--- config.mk ---
export PLATFORM = asap7
export DESIGN_NAME = uart_tx_param
export DESIGN_NICKNAME = d
export VERILOG_FILES = /design/src/rtl/uart_tx_param.sv
export SDC_FILE = /design/constraint.sdc
export NUM_CORES = 1
export LEC_CHECK = 0
export BUFFER_PORTS_ARGS = -buffer_cell BUFx2_ASAP7_75t_R
export CAP_MARGIN = 15
export CORE_MARGIN = 2
export CORE_UTILIZATION = 60
export CORNER = TC
export CTS_BUF_LIST = BUFx8_ASAP7_75t_R
export DETAILED_ROUTE_END_ITERATION = 8
export PLACE_DENSITY = 0.84
export SLEW_MARGIN = 0
export SYNTH_ARGS = -nofsm -noshare
export SYNTH_HDL_FRONTEND = slang
export SYNTH_SLANG_ARGS = --single-unit
--- constraint.sdc ---
# times in ps, capacitances in fF
create_clock -name clk -period 1010 [get_ports clk]
set_input_delay 0 -clock clk [delete_from_list [all_inputs] [get_ports clk]]
set_output_delay 0 -clock clk [all_outputs]
set_load 5 [all_outputs]
--- src/rtl/uart_tx_param.sv ---
// rtl/uart_tx_param.sv - parametrised FIFO-fed UART transmitter
//
// Purpose: queues parallel words through a valid/ready handshake and sends
// each one LSB-first as start bit, DATA_W data bits, optional parity bit and
// one or two stop bits. Bit timing comes from a clock-enable divisor; no
// derived clock is used.
//
// Ports:
//   clk, rst     system clock, asynchronous active-high reset
//   baud_div     clock cycles per bit minus 1 (sampled at frame start)
//   parity_type  00/11 none, 01 odd, 10 even (sampled at frame start)
//   stop2        1 = two stop bits (sampled at frame start)
//   data_in      word to queue, accepted when data_valid && data_ready
//   data_ready   FIFO not full
//   data_out     registered serial line, idle high
//   tx_active    high while a frame is on the line
//   tx_done      one-cycle pulse on the final cycle of each frame
//   fifo_count   words currently queued
module uart_tx_param #(
  parameter int DATA_W     = 8,
  parameter int FIFO_DEPTH = 4,
  parameter int DIV_W      = 16,
  localparam int CNT_W     = $clog2(FIFO_DEPTH + 1)
) (
  input  logic              clk,
  input  logic              rst,
  input  logic [DIV_W-1:0]  baud_div,
  input  logic [1:0]        parity_type,
  input  logic              stop2,
  input  logic [DATA_W-1:0] data_in,
  input  logic              data_valid,
  output logic              data_ready,
  output logic              data_out,
  output logic              tx_active,
  output logic              tx_done,
  output logic [CNT_W-1:0]  fifo_count
);

  localparam int AW = $clog2(FIFO_DEPTH);
  localparam int BW = $clog2(DATA_W);

  typedef enum logic [2:0] {IDLE, START, DATA, PARITY, STOP} state_t;

  state_t            state, state_n;
  logic [DATA_W-1:0] mem [FIFO_DEPTH];
  logic [AW-1:0]     wr_ptr, rd_ptr;
  logic [CNT_W-1:0]  count;
  logic              push, load, fifo_empty;

  // Per-frame copies of the word and configuration
  logic [DATA_W-1:0] word_q;
  logic [DIV_W-1:0]  div_q;
  logic [1:0]        par_q;
  logic              stop2_q;

  logic [DIV_W-1:0]  div_cnt, div_n;
  logic [BW-1:0]     bit_idx, bit_n;
  logic              stop_idx, stop_n;
  logic              bit_end, frame_end, par_en, par_bit, out_n;

  assign fifo_empty = (count == '0);
  assign data_ready = (count != CNT_W'(FIFO_DEPTH));
  assign push       = data_valid && data_ready;
  assign fifo_count = count;

  assign par_en    = (par_q == 2'b01) || (par_q == 2'b10);
  assign par_bit   = (^word_q) ^ (par_q == 2'b01);
  assign bit_end   = (div_cnt == '0);
  assign frame_end = (state == STOP) && bit_end && (stop_idx || !stop2_q);
  assign tx_done   = frame_end;
  assign tx_active = (state != IDLE);

  always_comb begin
    state_n = state;
    bit_n   = bit_idx;
    stop_n  = stop_idx;
    div_n   = bit_end ? div_cnt : div_cnt - DIV_W'(1);
    load    = 1'b0;
    case (state)
      IDLE: begin
        if (!fifo_empty) begin
          load    = 1'b1;
          state_n = START;
        end
      end
      START: begin
        if (bit_end) begin
          state_n = DATA;
          bit_n   = '0;
          div_n   = div_q;
        end
      end
      DATA: begin
        if (bit_end) begin
          div_n = div_q;
          if (bit_idx == BW'(DATA_W - 1)) begin
            state_n = par_en ? PARITY : STOP;
            stop_n  = 1'b0;
          end else begin
            bit_n = bit_idx + BW'(1);
          end
        end
      end
      PARITY: begin
        if (bit_end) begin
          state_n = STOP;
          stop_n  = 1'b0;
          div_n   = div_q;
        end
      end
      STOP: begin
        if (frame_end) begin
          // Chain straight into the next frame when a word is waiting
          if (!fifo_empty) begin
            load    = 1'b1;
            state_n = START;
          end else begin
            state_n = IDLE;
          end
        end else if (bit_end) begin
          stop_n = 1'b1;
          div_n  = div_q;
        end
      end
      default: state_n = IDLE;
    endcase
    // The start bit runs on the freshly sampled divisor, not the old frame's
    if (load) div_n = baud_div;
  end

  // Line value is decoded from the next state so data_out is a plain register
  always_comb begin
    out_n = 1'b1;
    case (state_n)
      START:   out_n = 1'b0;
      DATA:    out_n = word_q[bit_n];
      PARITY:  out_n = par_bit;
      default: out_n = 1'b1;
    endcase
  end

  always_ff @(posedge clk or posedge rst) begin
    if (rst) begin
      state    <= IDLE;
      div_cnt  <= '0;
      bit_idx  <= '0;
      stop_idx <= 1'b0;
      data_out <= 1'b1;
      word_q   <= '0;
      div_q    <= '0;
      par_q    <= 2'b00;
      stop2_q  <= 1'b0;
    end else begin
      state    <= state_n;
      div_cnt  <= div_n;
      bit_idx  <= bit_n;
      stop_idx <= stop_n;
      data_out <= out_n;
      if (load) begin
        word_q  <= mem[rd_ptr];
        div_q   <= baud_div;
        par_q   <= parity_type;
        stop2_q <= stop2;
      end
    end
  end

  always_ff @(posedge clk or posedge rst) begin
    if (rst) begin
      wr_ptr <= '0;
      rd_ptr <= '0;
      count  <= '0;
    end else begin
      if (push) wr_ptr <= wr_ptr + AW'(1);
      if (load) rd_ptr <= rd_ptr + AW'(1);
      case ({push, load})
        2'b10:   count <= count + CNT_W'(1);
        2'b01:   count <= count - CNT_W'(1);
        default: count <= count;
      endcase
    end
  end

  always_ff @(posedge clk) begin
    if (push) mem[wr_ptr] <= data_in;
  end

endmodule
==> run metrics, run 1 <==
Cells after Synth about 480; Final Cell Area about 81 um^2; effective utilization at floorplan 0.618; overall routing resource usage 0.0713; Post-CTS Hold Buffers 57; number of global-route vias before repair about 4400; Die ar. 218 um^2; Synth Area per Inst 0.146 um^2; setup bufs post-CTS 0; global-route wire length before repair about 2100 um; DRT iter0 DRCs between 100 and 150; # fillers about 530; FFs w/ async S/R, synth 0.644; CTS clk-pin slew, worst paths 18 ps; post-synth cell types 38; clock sinks 90; Register Area 31.3 um^2; FF+latch count, synth 90; # diodes 0; drt wl/cell 1.78 um; DR vias ~4800; register area share after synthesis 0.450; crit-path most repeated cell AND4x1; most common flop cell mapped by yosys DFFASRHQNx1; outcome complete, but fails checks; fmax just under 2000 MHz; final setup vio count 0; post-DP HPWL around 850 um; Worst-Margin Slew between 150 and 200 ps; Final Skew 4.55 ps; Die Height roughly 15 um; Final nets 640; Post-Syn Area ~70 um^2; multi-input logic area ~34 um^2; first-pass iteration count of the detailed router 4; largest net degree at the start of global routing between 50 and 60; row cnt 39; Area growth, synth to finish 16.3%; HP Class in2async; Setup crit end kind flip-flop; total CTS buffers 9; top cell type by total area after synthesis DFFASRHQNx1; Clock Latency Late Sink 56 ps; PD cells 4870 nW/um^2; Core ar. roughly 110 um^2; Worst Path Max Fanout 53; Final Hold Violating Endpoints 2; root buf cell BUFx8; placed instance area roughly 74 um^2; commonest non-fill, non-tap cell in the layout BUFx2; Routability Congestion roughly 0.56; RSZ-0062 raised after global routing false; Slowest-stage cell, CP BUFx3; crit path time final between 500 and 600 ps; max incr delay on CP ~84 ps; leading post-synthesis cells by cell area DFFASRHQNx1, DFFHQNx1, AO21x1; H-tree depth 3; Final Hold Slack -0.0598 ps; crit path cell chain AND4x1 -> AND4x1 -> AO32x2 -> OAI21x1 -> BUFx3 -> OA21x2 -> OA211x2 -> AOI21x1; CP Data Arrival Time around 540 ps; CTS max path bufs 2; yosys warns 1; setup_tns 0 ps; CTS tree done; Worst IR Drop VDD a little under 2000 uV; post-cts sizing count 0; Routed Antenna Nets 0; max-slew violations 0; fin crit share 0.500; Startpoint Class flip-flop; gr ovfl total 0; die width 14.8 um; Slew HR 0.378; post-synth top area share 0.316; Via density between 6 and 7; failing checks hold timing; I/O pin count 37; residual DRC count 0; CP required around 1000 ps; fraction of layout cells with a size suffix above 1 0.361; type of the worst setup path reg2reg; port buffer count 36; Static Leak 60.4 nW; Max Cap Violations 0; WL final about 1200 um; most frequent cells in the layout BUFx2, DFFASRHQNx1, TIEHIx1, AO21x1, NOR2x1
## path summary, 6_finish.rpt
kind / startpoint / to / slack (ps) / cells after the start
min: rst / div_q[1] / -0.06 / 4
min in group clk: baud_div[11] / div_q[11] / 0.9 / 4
max reg2reg: div_cnt[13] / div_cnt[12] / 505 / 8
max in group asynchronous: rst / data_out / 907 / 4
max: div_cnt[13] / div_cnt[12] / 505 / 8
min reg2reg: mem[2][1] / word_q[1] / 69 / 2
## where the power goes
group | internal (W) | switching [W]
Clock | 0.0000364 | 0.0000385
Combinational | 0.0000817 | 0.0000572
Sequential | 0.000149 | 0.0000308
## metrics by stage
| step | cells | worst slack [ps] | power [W] | utilization |
|---|---|---|---|---|
| after floorplan | 534 | 668 | 0.000304 | - |
| after global placement | 620 | 529 | 0.000315 | 0.661 |
| after detailed placement | 620 | 513 | 0.000318 | 0.661 |
| after CTS | 693 | 517 | 0.000395 | 0.718 |
| after global routing | 693 | 496 | 0.000407 | 0.718 |
| final | 693 | 505 | 0.000394 | 0.718 |
## synth_stat cells, types with 2 or more instances
| cell type | n |
|---|---|
| AND2x2 | 28 |
| AND2x4 | 2 |
| AND3x1 | 21 |
| AND4x1 | 10 |
| AND4x2 | 2 |
| AO21x1 | 45 |
| AO221x1 | 3 |
| AO22x1 | 2 |
| AOI21x1 | 12 |
| BUFx2 | 18 |
| BUFx3 | 6 |
| BUFx6f | 5 |
| DFFASRHQNx1 | 58 |
| DFFHQNx1 | 32 |
| INVx1 | 28 |
| NAND2x1 | 35 |
| NAND3x1 | 5 |
| NOR2x1 | 42 |
| OA211x2 | 6 |
| OA21x2 | 28 |
| OA22x2 | 11 |
| OAI21x1 | 21 |
| OR2x2 | 2 |
| OR3x1 | 16 |
| OR4x1 | 3 |
| XNOR2x2 | 23 |
| XOR2x2 | 2 |
## metal layers
layer	wire length, um	up-vias	track usage
M7	0	-	0
M2	457	2615	0.168
M5	32	0	0.0191
M3	615	283	0.140
M4	126	34	0.0207
M6	0	0	0
M1	-	1829	-
## flip-flops by register name, indices dropped and copies added (netlist names), 2 cells and up
| signal | flops |
|---|---|
| rd_ptr | 2 |
| par_q | 2 |
| word_q | 8 |
| div_q | 16 |
| wr_ptr | 2 |
| state | 3 |
| bit_idx | 3 |
| fifo_count | 3 |
| div_cnt | 16 |
| mem | 32 |
## critical path: cells and delay by family (launching register included)
kind	cells	cell delay [ps]
buffers and inverters	1	84
AND/OR/NAND/NOR	2	98
AO/OA/AOI/OAI	5	206
flip-flops	1	70
## cell type report
| type | count | area share |
|---|---|---|
| Timing Repair Buffer | 95 | 0.0860 |
| Sequential cell | 90 | 0.387 |
| Inverter | 29 | 0.0168 |
| Clock inverter | 6 | 0.00631 |
| Clock buffer | 10 | 0.0216 |
| Tap cell | 78 | 0.0281 |
| Multi-Input combinational cell | 327 | 0.422 |
| Tie cell | 58 | 0.0314 |
## cells by family after synthesis
logic type,count (synthesis),share of synthesized area
buf+inv,59,0.0579
other cells,1,0.000629
flops,90,0.450
xor+xnor,25,0.0577
simple gates,171,0.231
compound gates,131,0.203
No activity file was read; power rests on OpenSTA's default activity.
==> inputs of run 2 (changes only) <==
--- a/config.mk
+++ b/config.mk
@@ -8,11 +8,11 @@
 export BUFFER_PORTS_ARGS = -buffer_cell BUFx2_ASAP7_75t_R
 export CAP_MARGIN = 15
 export CORE_MARGIN = 2
-export CORE_UTILIZATION = 60
+export CORE_UTILIZATION = 56
 export CORNER = TC
 export CTS_BUF_LIST = BUFx8_ASAP7_75t_R
 export DETAILED_ROUTE_END_ITERATION = 8
-export PLACE_DENSITY = 0.84
+export PLACE_DENSITY = 0.83
 export SLEW_MARGIN = 0
 export SYNTH_ARGS = -nofsm -noshare
 export SYNTH_HDL_FRONTEND = slang
==> constraint.sdc (replaced) <==
# times in ps, capacitances in fF
create_clock -name clk -period 450 [get_ports clk]
set_input_delay 0 -clock clk [delete_from_list [all_inputs] [get_ports clk]]
set_output_delay 0 -clock clk [all_outputs]
set_load 5 [all_outputs]
==> run 2 against run 1 <==
The run now ends clean. Critical path depth shrank 1. Sequential share of layout area shrank 0.65 points. Maximum frequency grew 23%. Critical endpoint is now div_q[11].
==> run metrics, run 2 (synthesis gave the netlist of run 1 again) <==
DR vias 4805 (+0.92%); placed instance area 75.1 um^2 (+0.86%); CP Data Arrival Time 449 ps (-94 ps); Slowest-stage cell, CP DFFASRHQNx1; hold_sp stop2; CTS tree done; Startpoint Class flip-flop; row cnt 40 (+2.6%); DRT iter0 DRCs 141 (+9.3%); max reg flops 32 (unchanged); post-DP HPWL 887 um (+4.3%); Worst-Margin Slew 151 ps (-48.4 ps); CTS max path bufs 2 (unchanged); Final Cell Area 82.2 um^2 (+1.7%); Die Height 15.1 um (+2.6%); Static Leak 62.4 nW (+3.3%); crit path cell chain AND5x2 -> AND4x1 -> AO32x2 -> OAI21x1 -> BUFx3 -> NAND2x1 -> OA21x2; Core ar. 120 um^2 (+6.2%); Worst Path Max Fanout 24 (-55%); global-route wire length before repair 2070 um (+0.34%); Area growth, synth to finish 18.2%; dpl ws 52.7 ps (-460 ps); Register Area 31.3 um^2 (unchanged); clock sinks 90 (unchanged); Via density 6.80 (-1.1%); Routability Congestion 0.549 (-2.2%); die width 15.1 um (+2.6%); routed length on M2 475 um (+3.9%); overall routing resource usage 0.0673 (-0.00404); critical path's top delay family compound AO/OA/AOI/OAI gates; max incr delay on CP 72 ps (-13 ps); Final Skew 4.37 ps (-0.176 ps); M4 WL 119 um (-5.6%); CP required 488 ps (-560 ps); Die ar. 229 um^2 (+5.2%); max-slew violations 0 (unchanged); fin crit share 0.913 (+0.413); # diodes 0 (unchanged); Slew HR 0.529 (+0.151); fraction of layout cells with a size suffix above 1 0.373 (+0.0122); first-pass iteration count of the detailed router 5 (+1); Clock Latency Late Sink 56 ps (about the same); Final nets 652 (+1.9%); gr ovfl total 0 (unchanged); HP Class in2reg; Worst IR Drop VDD 4660 uV (+140%); Buf/Inv on CP 1 (unchanged); total power 0.000893 W (+130%); number of global-route vias before repair 4382 (-0.25%); type of the worst setup path reg2reg; I/O pin count 37 (unchanged); post-cts sizing count 0 (unchanged); drt wl/cell 1.77 um (-0.31%); Setup crit end kind flip-flop; RSZ-0062 raised after global routing false; PnR worst setup slack 39.2 ps (-466 ps); commonest non-fill, non-tap cell in the layout BUFx2; PD cells 10900 nW/um^2 (+120%); multi-input logic area 34.1 um^2 (unchanged); H-tree depth 3 (unchanged); largest net degree at the start of global routing 36 (-39%); critical path startpoint div_cnt[3]; effective utilization at floorplan 0.582 (-0.0360); port buffer count 36 (unchanged); Routed Antenna Nets 0 (unchanged); fmax 2430 MHz (+23%); most frequent cells in the layout BUFx2, DFFASRHQNx1, TIEHIx1, AO21x1, NOR2x1; outcome finished, final reports clean; Max Cap Violations 0 (unchanged); crit path time final 411 ps (-94.4 ps); CTS clk-pin slew, worst paths 19 ps (about the same); WL final 1250 um (+1.7%); residual DRC count 0 (unchanged); M3 wire length 623 um (+1.3%); final setup vio count 0 (unchanged); Finished Core Util 0.688 (-0.0304); total CTS buffers 9 (unchanged); reg2reg start div_cnt[3]; # fillers 562 (+6.8%); setup_tns 0 ps (unchanged); root buf cell BUFx8; Top reg by flops mem; biggest regs mem: 32 flops, div_cnt: 16 flops, div_q: 16 flops; Final Hold Violating Endpoints 0 (-2)
[run 2: cell count changes in the layout (fill, tap and decap cells not counted), sizes merged]
cell / delta
BUF: +11
CKINVDC: +1
[run 2: path summary, 6_finish.rpt]
path	to	slack (ps)	cells past startpoint
min reg2reg	div_q[3]	69	2
max reg2reg	div_q[11]	39	7
max	div_q[11]	39	7
min	stop2_q	0.8	4
min in group asynchronous	fifo_count[2]	14	5
max in group asynchronous	div_cnt[4]	333	6
[run 2: cell type report]
cell class / count / share of cell area
clock buffer: 9 / 0.0192
clock inverter: 7 / 0.0119
inverter: 29 / 0.0165
multi-input combinational: 327 / 0.415
sequential: 90 / 0.381
tap: 80 / 0.0284
tie: 58 / 0.0309
timing repair buffer: 107 / 0.0970
[run 2: routing by layer]
layer  track usage  vias to the layer above  share of wire
M1               -                     1853              -
M2           0.155                     2623           0.38
M3           0.133                      289           0.50
M4          0.0201                       40          0.095
M5          0.0193                        0          0.027
M6               0                        0              0
M7               0                        -              0
[run 2: power by group]
| part | internal, W | leakage [nW] | switching, W |
|---|---|---|---|
| registers | 0.000335 | 17.7 | 0.0000671 |
| clock network | 0.0000787 | 3.12 | 0.0000961 |
| logic | 0.000184 | 41.6 | 0.000132 |
| total | 0.000598 | 62.4 | 0.000295 |
[run 2: what timing repair did]
action,in CTS,in global routing
endpoints found under the setup margin,0,0
setup buffers,0,0
hold buffers,61,2
endpoints found under the hold margin,92,2
[run 2: worst min-delay path, cell delays in order]
cell    delay (ps)
BUFx2           15
BUFx2           17
BUFx2           17
OA21x2          22
[run 2: through the flow]
step	hold WS, ps	std cells
CTS	0.428	705
floorplan	4.38	534
finish	0.768	707
global route	0.0565	707
global placement	25.5	628
detailed placement	26.3	628
==> inputs of run 3 (changes only) <==
--- a/config.mk
+++ b/config.mk
@@ -7,6 +7,7 @@
 export LEC_CHECK = 0
 export BUFFER_PORTS_ARGS = -buffer_cell BUFx2_ASAP7_75t_R
 export CAP_MARGIN = 15
+export CORE_ASPECT_RATIO = 1.25
 export CORE_MARGIN = 2
 export CORE_UTILIZATION = 56
 export CORNER = TC
==> run 3 against run 2 <==
Die area grew 0.25%. Combinational power is essentially flat. Setup slack gained 0.14 ps. Sequential power is essentially flat. Highest routed layer unchanged. Hold slack gained 1.2 ps. Global-route usage grew 0.063 points. Non-clock buffer count grew 2. Count of clock-buffer cells in the layout is the same. First-iteration DRC count shrank 45%. Critical path depth grew 1. Register-to-register slack is essentially flat. Maximum frequency is essentially flat.
==> run metrics, run 3 (synthesis gave the netlist of run 1 again) <==
routed length on M2 446 um (-6.1%); residual DRC count 0 (unchanged); DR vias 4765 (-0.83%); gr ovfl total 0 (unchanged); Setup crit end kind flip-flop; setup_tns 0 ps (unchanged); CP required 489 ps (about the same); Routability Congestion 0.536 (-2.2%); WL final 1270 um (+1.2%); # fillers 601 (+6.9%); Startpoint Class flip-flop; hold_sp data_in[5]; type of the worst setup path reg2reg; Hold Path Stages 4 (unchanged); CP Data Arrival Time 450 ps (about the same); CTS max path bufs 2 (unchanged); outcome finished, final reports clean; Slew HR 0.531 (+0.00199); Final nets 654 (+0.31%); M4 WL 104 um (-13%); Worst-Margin Slew 150 ps (-0.638 ps); CTS tree done; crit path time final 411 ps (-0.137 ps); cell count of the worst reg-to-reg path 8 (+1); crit path cell chain AND4x1 -> AND4x1 -> AO32x2 -> OAI21x1 -> BUFx6f -> BUFx6f -> NAND2x1 -> OA21x2; max reg flops 32 (unchanged); drt wl/cell 1.76 um (-0.49%); max incr delay on CP 70 ps (-2 ps); M3 wire length 673 um (+8.0%); biggest regs mem: 32 flops, div_cnt: 16 flops, div_q: 16 flops; root buf cell BUFx8; Area growth, synth to finish 19.5%; Clock Latency Late Sink 56 ps (about the same); Die Height 16.5 um (+8.7%); reg2reg start div_cnt[13]; Via density 6.63 (-2.5%); Final Hold Violating Endpoints 0 (unchanged); overall routing resource usage 0.0679 (+0.000627); H-tree depth 3 (unchanged); Worst Path Max Fanout 26 (+8.3%); critical path startpoint div_cnt[13]; placed instance area 75.4 um^2 (+0.47%); Routed Antenna Nets 0 (unchanged); Core ar. 120 um^2 (+0.43%); Buf/Inv on CP 2 (+1); number of global-route vias before repair 4539 (+3.6%); fmax 2440 MHz (about the same); port buffer count 36 (unchanged); I/O pin count 37 (unchanged); clock sinks 90 (unchanged); Die ar. 230 um^2 (+0.25%); setup bufs post-CTS 0 (unchanged); Final Skew 4.43 ps (+0.0585 ps); post-DP HPWL 902 um (+1.7%); HP Class in2reg; multi-input logic area 34.1 um^2 (unchanged); # diodes 0 (unchanged); final setup vio count 0 (unchanged); CTS clk-pin slew, worst paths 21 ps (+2 ps); Slowest-stage cell, CP DFFASRHQNx1; first-pass iteration count of the detailed router 3 (-2); die width 14.0 um (-7.8%); critical path's top delay family compound AO/OA/AOI/OAI gates; largest net degree at the start of global routing 39 (+8.3%); commonest non-fill, non-tap cell in the layout BUFx2; Max Cap Violations 0 (unchanged); global-route wire length before repair 2080 um (+0.43%); most frequent cells in the layout BUFx2, DFFASRHQNx1, TIEHIx1, AO21x1, NOR2x1; Top reg by flops mem; reg2reg end div_q[9]; effective utilization at floorplan 0.579 (-0.00247); max-slew violations 0 (unchanged); PD cells 10700 nW/um^2 (-1.2%); Worst IR Drop VDD 3700 uV (-20%); Register Area 31.3 um^2 (unchanged); total CTS buffers 9 (unchanged); Static Leak 62.7 nW (+0.43%); Final Cell Area 83.1 um^2 (+1.1%); RSZ-0062 raised after global routing false; row cnt 45 (+13%); DRT iter0 DRCs 78 (-45%); Worst Hold End mem[3][5]; fin crit share 0.913 (about the same); FF-to-FF setup slack 39 ps (about the same); Final Hold Slack 1.92 ps (+1.15 ps); fraction of layout cells with a size suffix above 1 0.375 (+0.00199)
## run 3: report_power, final
part,switching [W],internal (W)
registers,0.0000675,0.000335
clock network,0.0000940,0.0000782
logic,0.000132,0.000185
## run 3: worst max-delay path by stage
stage	endpoint	cells past startpoint
6_report	div_q[9]	8
5_1_grt	div_q[9]	8
4_1_cts	div_q[9]	8
3_5_place_dp	div_q[9]	8
3_3_place_gp	div_q[11]	8
2_1_floorplan	div_cnt[12]	9
## run 3: worst reg2reg max path, stage delays in order (launching register included)
cell	delay (ps)
DFFASRHQNx1	70
AND4x1	55
AND4x1	44
AO32x2	42
OAI21x1	51
BUFx6f	50
BUFx6f	42
NAND2x1	19
OA21x2	24
## run 3: area by class of cell
class / instances / area share
multi-input combinational: 327 / 0.411
inverter: 29 / 0.0163
timing repair buffer: 109 / 0.0984
tap: 90 / 0.0316
sequential: 90 / 0.377
tie: 58 / 0.0305
clock inverter: 7 / 0.0163
clock buffer: 9 / 0.0190
## run 3: metrics by stage
step / worst slack [ps] / utilization / instances / power (W)
after global routing: 29.7 / 0.692 / 719 / 0.000919
after detailed placement: 53.3 / 0.628 / 638 / 0.000715
after floorplan: 108 / - / 534 / 0.000683
after global placement: 60.5 / 0.628 / 638 / 0.000710
after CTS: 47.7 / 0.690 / 716 / 0.000893
final: 39.3 / 0.692 / 719 / 0.000892
## run 3: repair_timing
| item | CTS | global route |
|---|---|---|
| hold buffers | 62 | 3 |
| gates resized for setup | 0 | 0 |
| endpoints found under the hold margin | 89 | 5 |
## run 3: routing by layer
layer  vias up  global-route usage  share of wire
M7           -                   0              0
M5           0              0.0212          0.034
M3         235               0.147           0.53
M2        2637               0.141           0.35
M6           0                   0              0
M4          36              0.0192          0.082
M1        1857                   -              -
